==> config.mk <==
export PLATFORM = asap7
export DESIGN_NAME = add_acc
export DESIGN_NICKNAME = d
export VERILOG_FILES = /design/src/rtl/add_acc.sv
export SDC_FILE = /design/constraint.sdc
export NUM_CORES = 2
export LEC_CHECK = 0
export ABC_AREA = 0
export BUFFER_PORTS_ARGS = -buffer_cell BUFx2_ASAP7_75t_R
export CELL_PAD_IN_SITES_DETAIL_PLACEMENT = 0
export CELL_PAD_IN_SITES_GLOBAL_PLACEMENT = 1
export CORE_MARGIN = 1
export CORE_UTILIZATION = 40
export CORNER = WC
export DETAILED_ROUTE_END_ITERATION = 8
export PLACE_DENSITY = 0.82
export SLEW_MARGIN = 20
export SYNTH_ARGS = -nofsm -noshare
export SYNTH_HDL_FRONTEND = slang
export SYNTH_SLANG_ARGS = --single-unit
==> constraint.sdc <==
# times in ps, capacitances in fF
create_clock -name clk -period 1050 [get_ports clk]
set_clock_uncertainty 20 [all_clocks]
set_input_delay 262.5 -clock clk [delete_from_list [all_inputs] [get_ports clk]]
set_output_delay 262.5 -clock clk [all_outputs]
set_load 1 [all_outputs]
==> src/rtl/add_acc.sv <==
// Per-lane signed accumulator for MUL product lanes. It sums num_reads_per_iter
// products into one result per iteration, for num_iters iterations per run.
module add_acc #(
  parameter int NUM_INPUTS             = 8,
  parameter int DATA_WIDTH             = 8,
  parameter int ACC_WIDTH              = 32,
  parameter int LOG_MAX_ITERS          = 16,
  parameter int LOG_MAX_READS_PER_ITER = 16
) (
  input  logic                                clk,
  input  logic                                rst,
  input  logic                                configure,
  input  logic [LOG_MAX_ITERS-1:0]            num_iters,
  input  logic [LOG_MAX_READS_PER_ITER-1:0]   num_reads_per_iter,
  input  logic [2*NUM_INPUTS*DATA_WIDTH-1:0]  data_in,
  input  logic                                valid_in,
  output logic                                avail_out,
  output logic [NUM_INPUTS*ACC_WIDTH-1:0]     data_out,
  output logic                                valid_out,
  input  logic                                avail_in
);

  // state   | meaning
  // IDLE    | unconfigured or run complete; no input, no output
  // ACC     | accepting products into the lane accumulators
  // OUT     | presenting a finished result until downstream takes it
  localparam logic [1:0] ST_IDLE = 2'd0;
  localparam logic [1:0] ST_ACC  = 2'd1;
  localparam logic [1:0] ST_OUT  = 2'd2;

  localparam int PW = 2 * DATA_WIDTH;

  logic [1:0]                             r_state;
  logic [LOG_MAX_ITERS-1:0]               r_iters_cfg;
  logic [LOG_MAX_ITERS-1:0]               r_iter_cnt;
  logic [LOG_MAX_READS_PER_ITER-1:0]      r_reads_cfg;
  logic [LOG_MAX_READS_PER_ITER-1:0]      r_read_cnt;
  logic [NUM_INPUTS-1:0][ACC_WIDTH-1:0]   r_acc;
  logic [NUM_INPUTS-1:0][ACC_WIDTH-1:0]   r_dout;

  logic [NUM_INPUTS-1:0][ACC_WIDTH-1:0]   w_sum;
  logic [LOG_MAX_READS_PER_ITER-1:0]      w_read_cnt_nxt;
  logic [LOG_MAX_ITERS-1:0]               w_iter_cnt_nxt;
  logic                                   w_accept;
  logic                                   w_last_read;
  logic                                   w_out_xfer;
  logic                                   w_more_iters;
  logic                                   w_first_read;
  logic                                   w_cfg_zero;

  function automatic logic [ACC_WIDTH-1:0] sext(input logic [PW-1:0] p);
    return ACC_WIDTH'($signed(p));
  endfunction

  assign avail_out = (r_state == ST_ACC);
  assign valid_out = (r_state == ST_OUT);
  assign data_out  = r_dout;

  assign w_accept       = valid_in && (r_state == ST_ACC);
  assign w_out_xfer     = avail_in && (r_state == ST_OUT);
  assign w_read_cnt_nxt = r_read_cnt + LOG_MAX_READS_PER_ITER'(1);
  assign w_iter_cnt_nxt = r_iter_cnt + LOG_MAX_ITERS'(1);
  assign w_last_read    = (w_read_cnt_nxt == r_reads_cfg);
  assign w_more_iters   = (w_iter_cnt_nxt < r_iters_cfg);
  assign w_first_read   = (r_read_cnt == '0);
  assign w_cfg_zero     = (num_iters == '0) || (num_reads_per_iter == '0);

  // First product of an iteration overwrites, so no explicit clear is needed.
  always_comb begin
    w_sum = '0;
    for (int i = 0; i < NUM_INPUTS; i++) begin
      if (w_first_read) begin
        w_sum[i] = sext(data_in[i*PW +: PW]);
      end else begin
        w_sum[i] = r_acc[i] + sext(data_in[i*PW +: PW]);
      end
    end
  end

  always_ff @(posedge clk) begin
    if (rst) begin
      r_state     <= ST_IDLE;
      r_iters_cfg <= '0;
      r_iter_cnt  <= '0;
      r_reads_cfg <= '0;
      r_read_cnt  <= '0;
      r_acc       <= '0;
      r_dout      <= '0;
    end else if (configure) begin
      r_iters_cfg <= num_iters;
      r_reads_cfg <= num_reads_per_iter;
      r_iter_cnt  <= '0;
      r_read_cnt  <= '0;
      r_state     <= w_cfg_zero ? ST_IDLE : ST_ACC;
    end else begin
      case (r_state)
        ST_ACC: begin
          if (w_accept) begin
            r_acc <= w_sum;
            if (w_last_read) begin
              r_dout     <= w_sum;
              r_read_cnt <= '0;
              r_state    <= ST_OUT;
            end else begin
              r_read_cnt <= w_read_cnt_nxt;
            end
          end
        end
        ST_OUT: begin
          if (w_out_xfer) begin
            r_iter_cnt <= w_iter_cnt_nxt;
            r_state    <= w_more_iters ? ST_ACC : ST_IDLE;
          end
        end
        ST_IDLE: begin
          r_state <= ST_IDLE;
        end
        default: begin
          r_state <= ST_IDLE;
        end
      endcase
    end
  end

endmodule

==> asap7_excerpts/config.mk <==
# Excerpt of asap7/config.mk
# A value set with ?= is a default, which the design's own settings replace.
export DONT_USE_CELLS          = *x1p*_ASAP7* *xp*_ASAP7*
export DONT_USE_CELLS          += SDF* ICG*
export MIN_ROUTING_LAYER       ?= M2
export MIN_CLK_ROUTING_LAYER   ?= M4
export MAX_ROUTING_LAYER       ?= M7
==> asap7_excerpts/tech.lef <==
# Excerpt of asap7/lef/asap7_tech_1x_201209.lef
LAYER M2
  TYPE ROUTING ;
  DIRECTION HORIZONTAL ;
  WIDTH 0.018 ;
  PITCH 0.045 0.036 ;
END M2
LAYER M3
  TYPE ROUTING ;
  DIRECTION VERTICAL ;
  PITCH 0.036 ;
  WIDTH 0.018 ;
END M3
LAYER M4
  TYPE ROUTING ;
  DIRECTION HORIZONTAL ;
  PITCH 0.048 ;
  WIDTH 0.024 ;
END M4
LAYER M5
  TYPE ROUTING ;
  DIRECTION VERTICAL ;
  PITCH 0.048 ;
  WIDTH 0.024 ;
END M5
LAYER M6
  TYPE ROUTING ;
  DIRECTION HORIZONTAL ;
  PITCH 0.064 ;
  WIDTH 0.032 ;
END M6
LAYER M7
  TYPE ROUTING ;
  DIRECTION VERTICAL ;
  PITCH 0.064 ;
  WIDTH 0.032 ;
  TYPE ROUTING ;
  DIRECTION VERTICAL ;
END M7
# Excerpt of asap7/lef/asap7sc7p5t_28_R_1x_220121a.lef
SITE asap7sc7p5t
  CLASS CORE ;
  SIZE 0.054 BY 0.270 ;
END asap7sc7p5t
==> asap7_excerpts/setRC.tcl <==
# Excerpt of asap7/setRC.tcl
# kohm/um and fF/um, for estimates until the routed wires are extracted.
set_layer_rc -layer M2 -resistance 4.62311E-02 -capacitance 1.84542E-01
set_layer_rc -layer M3 -resistance 3.63251E-02 -capacitance 1.53955E-01
set_layer_rc -layer M4 -resistance 2.03083E-02 -capacitance 1.89434E-01
set_layer_rc -layer M5 -resistance 1.93005E-02 -capacitance 1.71593E-01
set_layer_rc -layer M6 -resistance 1.18619E-02 -capacitance 1.76146E-01
set_layer_rc -layer M7 -resistance 1.25311E-02 -capacitance 1.47030E-01
set_wire_rc -signal -resistance 3.23151E-02 -capacitance 1.73323E-01
set_wire_rc -clock -resistance 5.13971E-02 -capacitance 1.44549E-01
==> asap7_excerpts/cells.lib <==
/* Excerpt of the cell library that the flow read, with its values unchanged. Cells: for some kinds
   of gate, the type with the most total area after synthesis. Some cells of the worst setup path
   after layout are included. Delay tables are given for some arcs of that path. Of an arc's
   conditions, only those that set its delay on the path are kept. The other tables are samples, cut
   to their first index points. Units and nominal conditions, the same in each file, are given once.
   Everything else is left out. */
/* asap7/lib/NLDM/asap7sc7p5t_INVBUF_RVT_SS_nldm_220122.lib.gz */
library (asap7sc7p5t_INVBUF_RVT_SS_nldm_211120) {
  delay_model : table_lookup;
  capacitive_load_unit (1,ff);
  leakage_power_unit : "1pW";
  time_unit : "1ps";
  voltage_unit : "1V";
  nom_temperature : 100;
  nom_voltage : 0.63;
  operating_conditions (PVT_0P63V_100C) {
    process : 1;
    temperature : 100;
    voltage : 0.63;
  }
  cell (BUFx2_ASAP7_75t_R) {
    area : 0.0729;
    leakage_power () {
      value : 1885.9;
    }
    pin (Y) {
      direction : output;
      function : "A";
    }
    pin (A) {
      direction : input;
      capacitance : 0.5065;
      rise_capacitance : 0.5065;
      fall_capacitance : 0.506375;
    }
  }
}
/* asap7/lib/NLDM/asap7sc7p5t_OA_RVT_SS_nldm_211120.lib.gz */
library (asap7sc7p5t_OA_RVT_SS_nldm_211120) {
  lu_table_template (delay_template_7x7_x1) {
    variable_1 : input_net_transition;
    variable_2 : total_output_net_capacitance;
  }
  cell (OA211x2_ASAP7_75t_R) {
    area : 0.11664;
    leakage_power () {
      value : 2244.72;
    }
    pin (Y) {
      direction : output;
      function : "(A1 * B * C) + (A2 * B * C)";
      timing () {
        related_pin : "B";
        timing_sense : positive_unate;
        timing_type : combinational;
        when : "(A1 * !A2 * C)";
        cell_rise (delay_template_7x7_x1) {
          index_1 ("5, 10, 20, 40, 80, 160, 320");
          index_2 ("1.44, 2.88, 5.76, 11.52, 23.04, 46.08, 92.16");
          values ( \
            "38.8606, 45.3558, 56.3004, 75.8177, 113.157, 187.057, 334.455", \
            "40.259, 46.7814, 57.7156, 77.2451, 114.58, 188.487, 335.882", \
            "42.9015, 49.4173, 60.3467, 79.8734, 117.222, 191.123, 338.524", \
            "48.0849, 54.5806, 65.5004, 85.0264, 122.377, 196.284, 343.685", \
            "56.939, 63.5229, 74.5486, 94.1304, 131.513, 205.408, 352.821", \
            "69.511, 76.3504, 87.5727, 107.378, 145.106, 218.968, 366.325", \
            "85.0829, 92.5913, 104.281, 124.368, 161.913, 236.003, 383.517" \
          );
        }
      }
    }
    pin (A1) {
      direction : input;
      capacitance : 0.452518;
      rise_capacitance : 0.450054;
      fall_capacitance : 0.452518;
    }
    pin (A2) {
      direction : input;
      capacitance : 0.481403;
      rise_capacitance : 0.481403;
      fall_capacitance : 0.480953;
    }
    pin (B) {
      direction : input;
      capacitance : 0.364942;
      rise_capacitance : 0.364942;
      fall_capacitance : 0.359935;
    }
    pin (C) {
      direction : input;
      capacitance : 0.375156;
      rise_capacitance : 0.375156;
      fall_capacitance : 0.368269;
    }
  }
}
/* asap7/lib/NLDM/asap7sc7p5t_SEQ_RVT_SS_nldm_220123.lib */
library (asap7sc7p5t_SEQ_RVT_SS_nldm_220123) {
  power_lut_template (passive_power_template_7x1) {
    variable_1 : input_transition_time;
  }
  cell (DFFHQNx1_ASAP7_75t_R) {
    area : 0.2916;
    leakage_power () {
      value : 3148.24;
    }
    pin (QN) {
      direction : output;
      function : "IQN";
    }
    pin (CLK) {
      direction : input;
      capacitance : 0.446638;
      rise_capacitance : 0.446567;
      fall_capacitance : 0.446638;
      internal_power () {
        when : "(!D * !QN)";
        fall_power (passive_power_template_7x1) {
          index_1 ("5, 10, 20");
          values ( \
            "0.451302, 0.449199, 0.445102" \
          );
        }
      }
    }
    pin (D) {
      direction : input;
      capacitance : 0.524726;
      rise_capacitance : 0.524726;
      fall_capacitance : 0.518657;
    }
    ff (IQN,IQNN) {
      clocked_on : "CLK";
      next_state : "!D";
    }
  }
}
/* asap7/lib/NLDM/asap7sc7p5t_SIMPLE_RVT_SS_nldm_211120.lib.gz */
library (asap7sc7p5t_SIMPLE_RVT_SS_nldm_211120) {
  lu_table_template (delay_template_7x7_x1) {
    variable_1 : input_net_transition;
    variable_2 : total_output_net_capacitance;
  }
  power_lut_template (power_template_7x7_x1) {
    variable_1 : input_transition_time;
    variable_2 : total_output_net_capacitance;
  }
  cell (NAND2x1_ASAP7_75t_R) {
    area : 0.08748;
    leakage_power () {
      value : 1019.9;
    }
    pin (Y) {
      direction : output;
      function : "(!A) + (!B)";
    }
    pin (A) {
      direction : input;
      capacitance : 0.924899;
      rise_capacitance : 0.924899;
      fall_capacitance : 0.89242;
    }
    pin (B) {
      direction : input;
      capacitance : 0.924444;
      rise_capacitance : 0.924352;
      fall_capacitance : 0.924444;
    }
  }
  cell (OR5x1_ASAP7_75t_R) {
    area : 0.11664;
    pin (Y) {
      direction : output;
      function : "(A) + (B) + (C) + (D) + (E)";
      timing () {
        related_pin : "B";
        timing_sense : positive_unate;
        timing_type : combinational;
        cell_fall (delay_template_7x7_x1) {
          index_1 ("5, 10, 20, 40, 80, 160, 320");
          index_2 ("0.72, 1.44, 2.88, 5.76, 11.52, 23.04, 46.08");
          values ( \
            "63.3531, 70.4435, 81.6111, 99.6817, 130.613, 187.711, 299.419", \
            "64.3206, 71.3741, 82.5929, 100.613, 131.57, 188.662, 300.38", \
            "66.0854, 73.1558, 84.3325, 102.435, 133.337, 190.428, 302.153", \
            "69.7528, 76.8357, 87.997, 106.074, 137.014, 194.122, 305.833", \
            "77.7018, 84.7961, 96.0187, 114.054, 145.009, 202.145, 313.858", \
            "89.0034, 96.3263, 107.971, 126.615, 158.249, 215.455, 327.213", \
            "107.093, 114.879, 126.928, 146.015, 177.597, 236.131, 348.375" \
          );
        }
      }
    }
    pin (A) {
      direction : input;
      capacitance : 0.483058;
      rise_capacitance : 0.483058;
      fall_capacitance : 0.480976;
    }
    pin (B) {
      direction : input;
      capacitance : 0.434739;
      rise_capacitance : 0.428503;
      fall_capacitance : 0.434739;
    }
    pin (C) {
      direction : input;
      capacitance : 0.433194;
      rise_capacitance : 0.425076;
      fall_capacitance : 0.433194;
    }
    pin (D) {
      direction : input;
      capacitance : 0.434474;
      rise_capacitance : 0.424912;
      fall_capacitance : 0.434474;
    }
    pin (E) {
      direction : input;
      capacitance : 0.47167;
      rise_capacitance : 0.461119;
      fall_capacitance : 0.47167;
    }
  }
  cell (XNOR2x2_ASAP7_75t_R) {
    area : 0.16038;
    leakage_power () {
      value : 3279.96;
    }
    pin (Y) {
      direction : output;
      function : "(A * B) + (!A * !B)";
      internal_power () {
        related_pin : "B";
        when : "!A";
        rise_power (power_template_7x7_x1) {
          index_1 ("5, 10, 20");
          index_2 ("1.44, 2.88");
          values ( \
            "0.379542, 0.384957", \
            "0.376069, 0.38137", \
            "0.372643, 0.377975" \
          );
        }
      }
    }
    pin (A) {
      direction : input;
      capacitance : 0.902191;
      rise_capacitance : 0.901377;
      fall_capacitance : 0.902191;
    }
    pin (B) {
      direction : input;
      capacitance : 0.858791;
      rise_capacitance : 0.858791;
      fall_capacitance : 0.773648;
    }
  }
}
* Word-level counts from Yosys, hierarchy flattened
Cells that the tools add are included.
Word-level totals: word-level logic and storage cells 67, bits of input ports 165, flip-flop bits (word level) 578
Operators by class: equal/unequal tests 6, multiplexer cells 16, reduce and logical (&&, ||, !) cells 12, magnitude comparators 1, bitwise gates (word level) 1, add/sub/neg operators 10
Operators with widths (count):
- adder 32 bit | 8
- two-way mux 32 bit | 8
- zero test 16 bit | 3
- adder 16 x 1 -> 16 bit, second input constant | 2
- equality test 16 bit | 1
- < comparator 16 bit | 1
- two-way mux 16 bit | 1
- inequality test 3 x 2 -> 1 bit, second input constant | 3
- two-way mux 2 bit | 4
- AND reduction 3 bit | 2
- one-hot mux 2 bit (2 select lines) | 1
- AND reduction 2 bit | 2
- AND reduction 4 bit | 1
- equality test 2 x 1 -> 1 bit, second input constant | 1
- equality test 2 bit, second input constant | 1
- logical AND 1 bit | 2
- two-way mux 1 bit | 2
- OR reduction 2 bit | 1
- logical OR 1 bit | 1
- inverter 1 bit | 1

* Longest topological paths before layout
word-level depth 6, gate-level depth with buffers 15

* Least setup slack after synthesis
OpenSTA, ideal clock, no wires.
path kind input to register, from in data_in[32], to reg r_dout, in the netlist data_out[86], path slack 206.6 ps, path buffers 2, data required time 1003.2 ps, data arrival time 796.5 ps, library setup time 26.8 ps, cell stages on the path 14, path through AND2x2 > FAx1 > INVx1 > MAJx2 > MAJx2 > AO21x1 > AO21x1 > AO221x1 > BUFx2 > AO21x1 > AO21x1 > XNOR2x2 > OA211x2 > BUFx6f
Between the ends: cells in the longest elaborated chain, start to end 2
Ends and longest elaborated chain:
- from (decl) | RTL line 15 | input logic [2*NUM_INPUTS*DATA_WIDTH-1:0] data_in,
- adder 32 bit | RTL line 75 | w_sum[i] = r_acc[i] + sext(data_in[i*PW +: PW]);
- two-way mux 32 bit | RTL line 72 | if (w_first_read) begin
- to (signal assigned) | RTL line 101 | r_dout <= w_sum;
- to (decl) | RTL line 39 | logic [NUM_INPUTS-1:0][ACC_WIDTH-1:0] r_dout;
Every way passes these cells. A chain may end at the register's enable or synchronous reset.

* Worst setup path after layout
from reg r_read_cnt[1], to reg r_dout, in the netlist data_out[166]
Between the ends: cells in the longest elaborated chain, start to end 3, elaborated cells on any way between the ends 5, classes of those cells 1 x add/sub; 1 x eq/ne; 1 x mux; 2 x reduce/logical
Ends and longest elaborated chain:
- from (decl) | RTL line 37 | logic [LOG_MAX_READS_PER_ITER-1:0] r_read_cnt;
- from (signal assigned) | RTL line 105 | r_read_cnt <= w_read_cnt_nxt;
- adder 16 x 1 -> 16 bit | RTL line 61 | assign w_read_cnt_nxt = r_read_cnt + LOG_MAX_READS_PER_ITER'(1);
- equality test 16 bit | RTL line 63 | assign w_last_read = (w_read_cnt_nxt == r_reads_cfg);
- AND reduction 4 bit (no source line)
Parallel ways exist; a longest one is shown, timed or not.

* Use of the excerpt's cells after synthesis
Instances and area:
- DFFHQNx1 | count 578, total area 168.545 µm²
- XNOR2x2 | count 449, total area 72.011 µm²
- BUFx2 | count 710, total area 51.759 µm²
- OA211x2 | count 433, total area 50.505 µm²
- NAND2x1 | count 533, total area 46.627 µm²
- OR5x1 | count 66, total area 7.698 µm²
- other types (40) | count 3377, total area 317.450 µm²
- all cells | count 6146, total area 714.595 µm²

* Cell delays on the worst setup path of the routed design
Extracted parasitics: loads include the wires, and delays are computed at the effective capacitance, not at the whole load.
Launch: path kind register to register, launch clock arrival 143.2 ps
Arc by arc:
- DFFHQNx1 | arc CLK -> QN, transitions rise -> fall, wire delay to the input 0.0 ps, input transition 23.2 ps, load 6.43 fF, cell delay 119.3 ps, output arrival 262.6 ps
- OR5x1 | arc B -> Y, transitions fall -> fall, wire delay to the input 0.5 ps, input transition 90.1 ps, load 3.48 fF, cell delay 101.0 ps, output arrival 364.1 ps
- OR5x1 | arc E -> Y, transitions fall -> fall, wire delay to the input 0.3 ps, input transition 57.2 ps, load 9.05 fF, cell delay 132.0 ps, output arrival 496.4 ps
- OR3x1 | arc B -> Y, transitions fall -> fall, wire delay to the input 1.6 ps, input transition 115.5 ps, load 4.82 fF, cell delay 88.0 ps, output arrival 585.9 ps
- OA22x2 | arc A2 -> Y, transitions fall -> fall, wire delay to the input 0.5 ps, input transition 63.8 ps, load 0.62 fF, cell delay 51.1 ps, output arrival 637.5 ps
- AND5x1 | arc E -> Y, transitions fall -> fall, wire delay to the input 0.1 ps, input transition 16.2 ps, load 1.00 fF, cell delay 39.6 ps, output arrival 677.2 ps
- AND5x2 | arc D -> Y, transitions fall -> fall, wire delay to the input 0.1 ps, input transition 16.8 ps, load 5.23 fF, cell delay 54.3 ps, output arrival 731.5 ps
- NAND3x2 | arc C -> Y, transitions fall -> rise, wire delay to the input 1.2 ps, input transition 36.9 ps, load 15.63 fF, cell delay 76.6 ps, output arrival 809.3 ps
- BUFx3 | arc A -> Y, transitions rise -> rise, wire delay to the input 8.4 ps, input transition 139.2 ps, load 37.67 fF, cell delay 124.4 ps, output arrival 942.1 ps
- OR2x2 | arc B -> Y, transitions rise -> rise, wire delay to the input 10.6 ps, input transition 204.6 ps, load 0.42 fF, cell delay 64.6 ps, output arrival 1017.3 ps
- OA211x2 | arc B -> Y, transitions rise -> rise, wire delay to the input 0.0 ps, input transition 18.7 ps, load 0.75 fF, cell delay 39.4 ps, output arrival 1056.7 ps
End of the path: data arrival time 1056.8 ps, data required time 1145.4 ps, path slack 88.5 ps

==> results.sh <==
export IMPL_clkSinkCount=578
export IMPL_ant_nets=0
export IMPL_drt_iter0_drc=1320
export IMPL_critPathMaxStageDelay_ps=132
export IMPL_layout_min_cycle_time_ps=961
export IMPL_status="finished, final reports clean"
export IMPL_ys_dominant_reg_cell="DFFHQNx1"
export IMPL_die_h_um=44.3
export IMPL_async_flop_share_pct=0
export IMPL_start_util_pct=40.2
export IMPL_ios=423
export IMPL_cts_setup_buffers=0
export IMPL_syn_inst=6146
export IMPL_clock_fmax_ghz=1.04
export IMPL_synth_area_leader_cell="DFFHQNx1"
export IMPL_grt_pass1_wl_mm=25.7
export IMPL_grt_max_degree=84
export IMPL_total_leakage_power_nw=9920
export IMPL_ys_ff_latch=578
export IMPL_synth_top_cell_area_share_pct=23.6
export IMPL_ys_types=46
export IMPL_crit_type="reg -> reg"
export IMPL_nets=6089
export IMPL_routed_wl_m4_mm=1.64
export IMPL_cp_required_ps=1145
export IMPL_row_count=156
export IMPL_drive_gt1_share_pct=38.8
export IMPL_cts_buffers=39
export IMPL_critPathArrivalTime_ps=1057
export IMPL_nFillCells=8748
export IMPL_drt_m2_wl_mm=6.97
export IMPL_globalplace_congestion=0.583
export IMPL_finalMaxSlewViolations=0
export IMPL_hold_viol=0
export IMPL_yosys_warnings=1
export IMPL_tns_ps=0
export IMPL_worstHoldPathType="reg -> reg"
export IMPL_cp_common_cell="OR5x1"
export IMPL_coreArea_um2=1780
export IMPL_clock_latency_ps=146
export IMPL_fin_util_pct=40.6
export IMPL_hpwl_mm=12.5
export IMPL_crit_path_max_fanout=37
export IMPL_die_width_um=44.3
export IMPL_hold_buffers=0
export IMPL_setup_viol=0
export IMPL_max_vdd_ir_drop_uv=1550
export IMPL_fp_dieArea_um2=1960
export IMPL_cts_resized=0
export IMPL_min_period_over_period_pct=91.6
export IMPL_rrSetupSlack_ps=89
export IMPL_cts_buffer_depth=3
export IMPL_worstMarginPinSlew_ps=236
export IMPL_synth_area_um2=715
export IMPL_synthTopCellsByCount="BUFx2 (710), INVx1 (654), DFFHQNx1 (578), NAND2x1 (533), XNOR2x2 (449)"
export IMPL_maxCapViolCount=0
export IMPL_crit_path_start_kind="flop"
export IMPL_worstPathCellList="OR5x1 > OR5x1 > OR3x1 > OA22x2 > AND5x1 > AND5x2 > NAND3x2 > BUFx3 > OR2x2 > OA211x2"
export IMPL_cts_tree="built"
export IMPL_cts_clk_slew_worst_paths_ps=23
export IMPL_clock_root_buffer="BUFx8"
export IMPL_vias=52799
export IMPL_overflow=0
export IMPL_dr_pass1_iters=4
export IMPL_area_delta_synth_final_pct=0.936
export IMPL_cp_slowest_cell="OR5x1"
export IMPL_wirelength_mm=17.2
export IMPL_ys_top_cells_by_area="DFFHQNx1 (24%), XNOR2x2 (10%), BUFx2 (7.2%), OA211x2 (7.1%), NAND2x1 (6.5%)"
export IMPL_diodes=0
export IMPL_yosysMostFrequentCell="BUFx2"
export IMPL_drc_errors=0
export IMPL_numPortBuffers=422
export IMPL_htreeDepth=2
export IMPL_dr_wl_m3_mm=8.24
export IMPL_ys_seq_area_share_pct=23.6
export IMPL_end_kind="flop"
export IMPL_vias_per_cell=8.33
export IMPL_wl_per_cell_um=2.72
export IMPL_syn_area_per_cell_um2=0.116
export IMPL_grt_usage_pct=10.1
export IMPL_max_slew_margin_pct=26.3
export IMPL_syn_nets=6319
export IMPL_powerDensity_nw_per_um2=1830
export IMPL_grt_pass1_vias=46719
export IMPL_grt_setup_unrepaired="false"
export IMPL_finalPower_mw=1.32
final cells by class:
type / instances / area, um^2 / share of cell area, %
Multi-Input combinational cell: 4116 / 455 / 63.0
Sequential cell: 578 / 169 / 23.4
Timing Repair Buffer: 527 / 40.9 / 5.67
Inverter: 654 / 28.8 / 3.99
Clock buffer: 58 / 15.8 / 2.19
Tap cell: 391 / 11.4 / 1.58
Clock inverter: 12 / 1.41 / 0.196
power breakdown:
part / switching (mW) / internal, mW / leakage [nW]
registers: 0.0255 / 0.532 / 1480
logic: 0.149 / 0.148 / 8080
clock network: 0.206 / 0.252 / 359
layout by cell type, fill, tap and decap left out, types with 17 or more instances in the layout:
cell type and instances:
BUFx6f 19, BUFx16f 34, OA211x2 433, NAND2x1 533
OR2x2 82, XOR2x2 38, AO22x1 64, MAJx2 39
OAI21x1 117, INVx1 644, NOR2x1 144, AO221x1 33
NAND3x1 29, AND4x1 143, OR3x1 164, AND3x1 198
OA222x2 17, AOI211x1 68, AND2x2 394, DFFHQNx1 578
AND5x1 37, AOI21x1 193, OR4x1 81, AOI22x1 22
AO32x1 44, AO21x1 434, BUFx2 476, XNOR2x2 449
OR5x1 66, OA21x2 198
state kept, by name, summed over array words and instances, names as in the netlist:
register	count
r_iter_cnt	16
data_out	256
r_read_cnt	16
r_state	2
r_reads_cfg	16
r_acc	256
r_iters_cfg	16
per-layer routing:
metal / share of wire [%] / vias up / global-route usage, %
M5: 2.3 / 4 / 1.47
M6: 0.035 / 0 / 0
M1: - / 20307 / -
M3: 48 / 2670 / 20.4
M7: 0 / - / 0
M4: 9.5 / 319 / 2.60
M2: 40 / 29499 / 24.5
kinds of logic after synthesis:
| family | Yosys count | synth area share, % |
|---|---|---|
| fa+ha+maj | 47 | 0.945 |
| compound gates | 1689 | 27.1 |
| simple gates | 1891 | 24.6 |
| flops | 578 | 23.6 |
| xor+xnor | 489 | 11.0 |
| buf+inv | 1452 | 12.8 |
worst paths after layout:
check,depth (start not counted),endpoint,start
min reg2reg,1,data_out[154],data_out[154]
max,10,data_out[166],r_read_cnt[1]
min,1,data_out[154],data_out[154]
max reg2reg,10,data_out[166],r_read_cnt[1]
worst max-delay path, delay by kind of cell (launching register included):
kind            cells  cell delay (ps)
simple gates        7              556
compound gates      2               90
flops               1              119
buf+inv             1              124
through the flow:
stage                     instance area, um^2  instances  setup WS, ps  hold slack [ps]
final                                     721       6336          88.5             64.8
after global routing                      721       6336          61.0             70.0
after CTS                                 721       6336          92.4             66.2
after detailed placement                  704       6266          98.1             64.7
after global placement                    704       6264           109             65.0
after floorplan                           715       6146           207             61.4
Power figures use the tool's default switching activity.
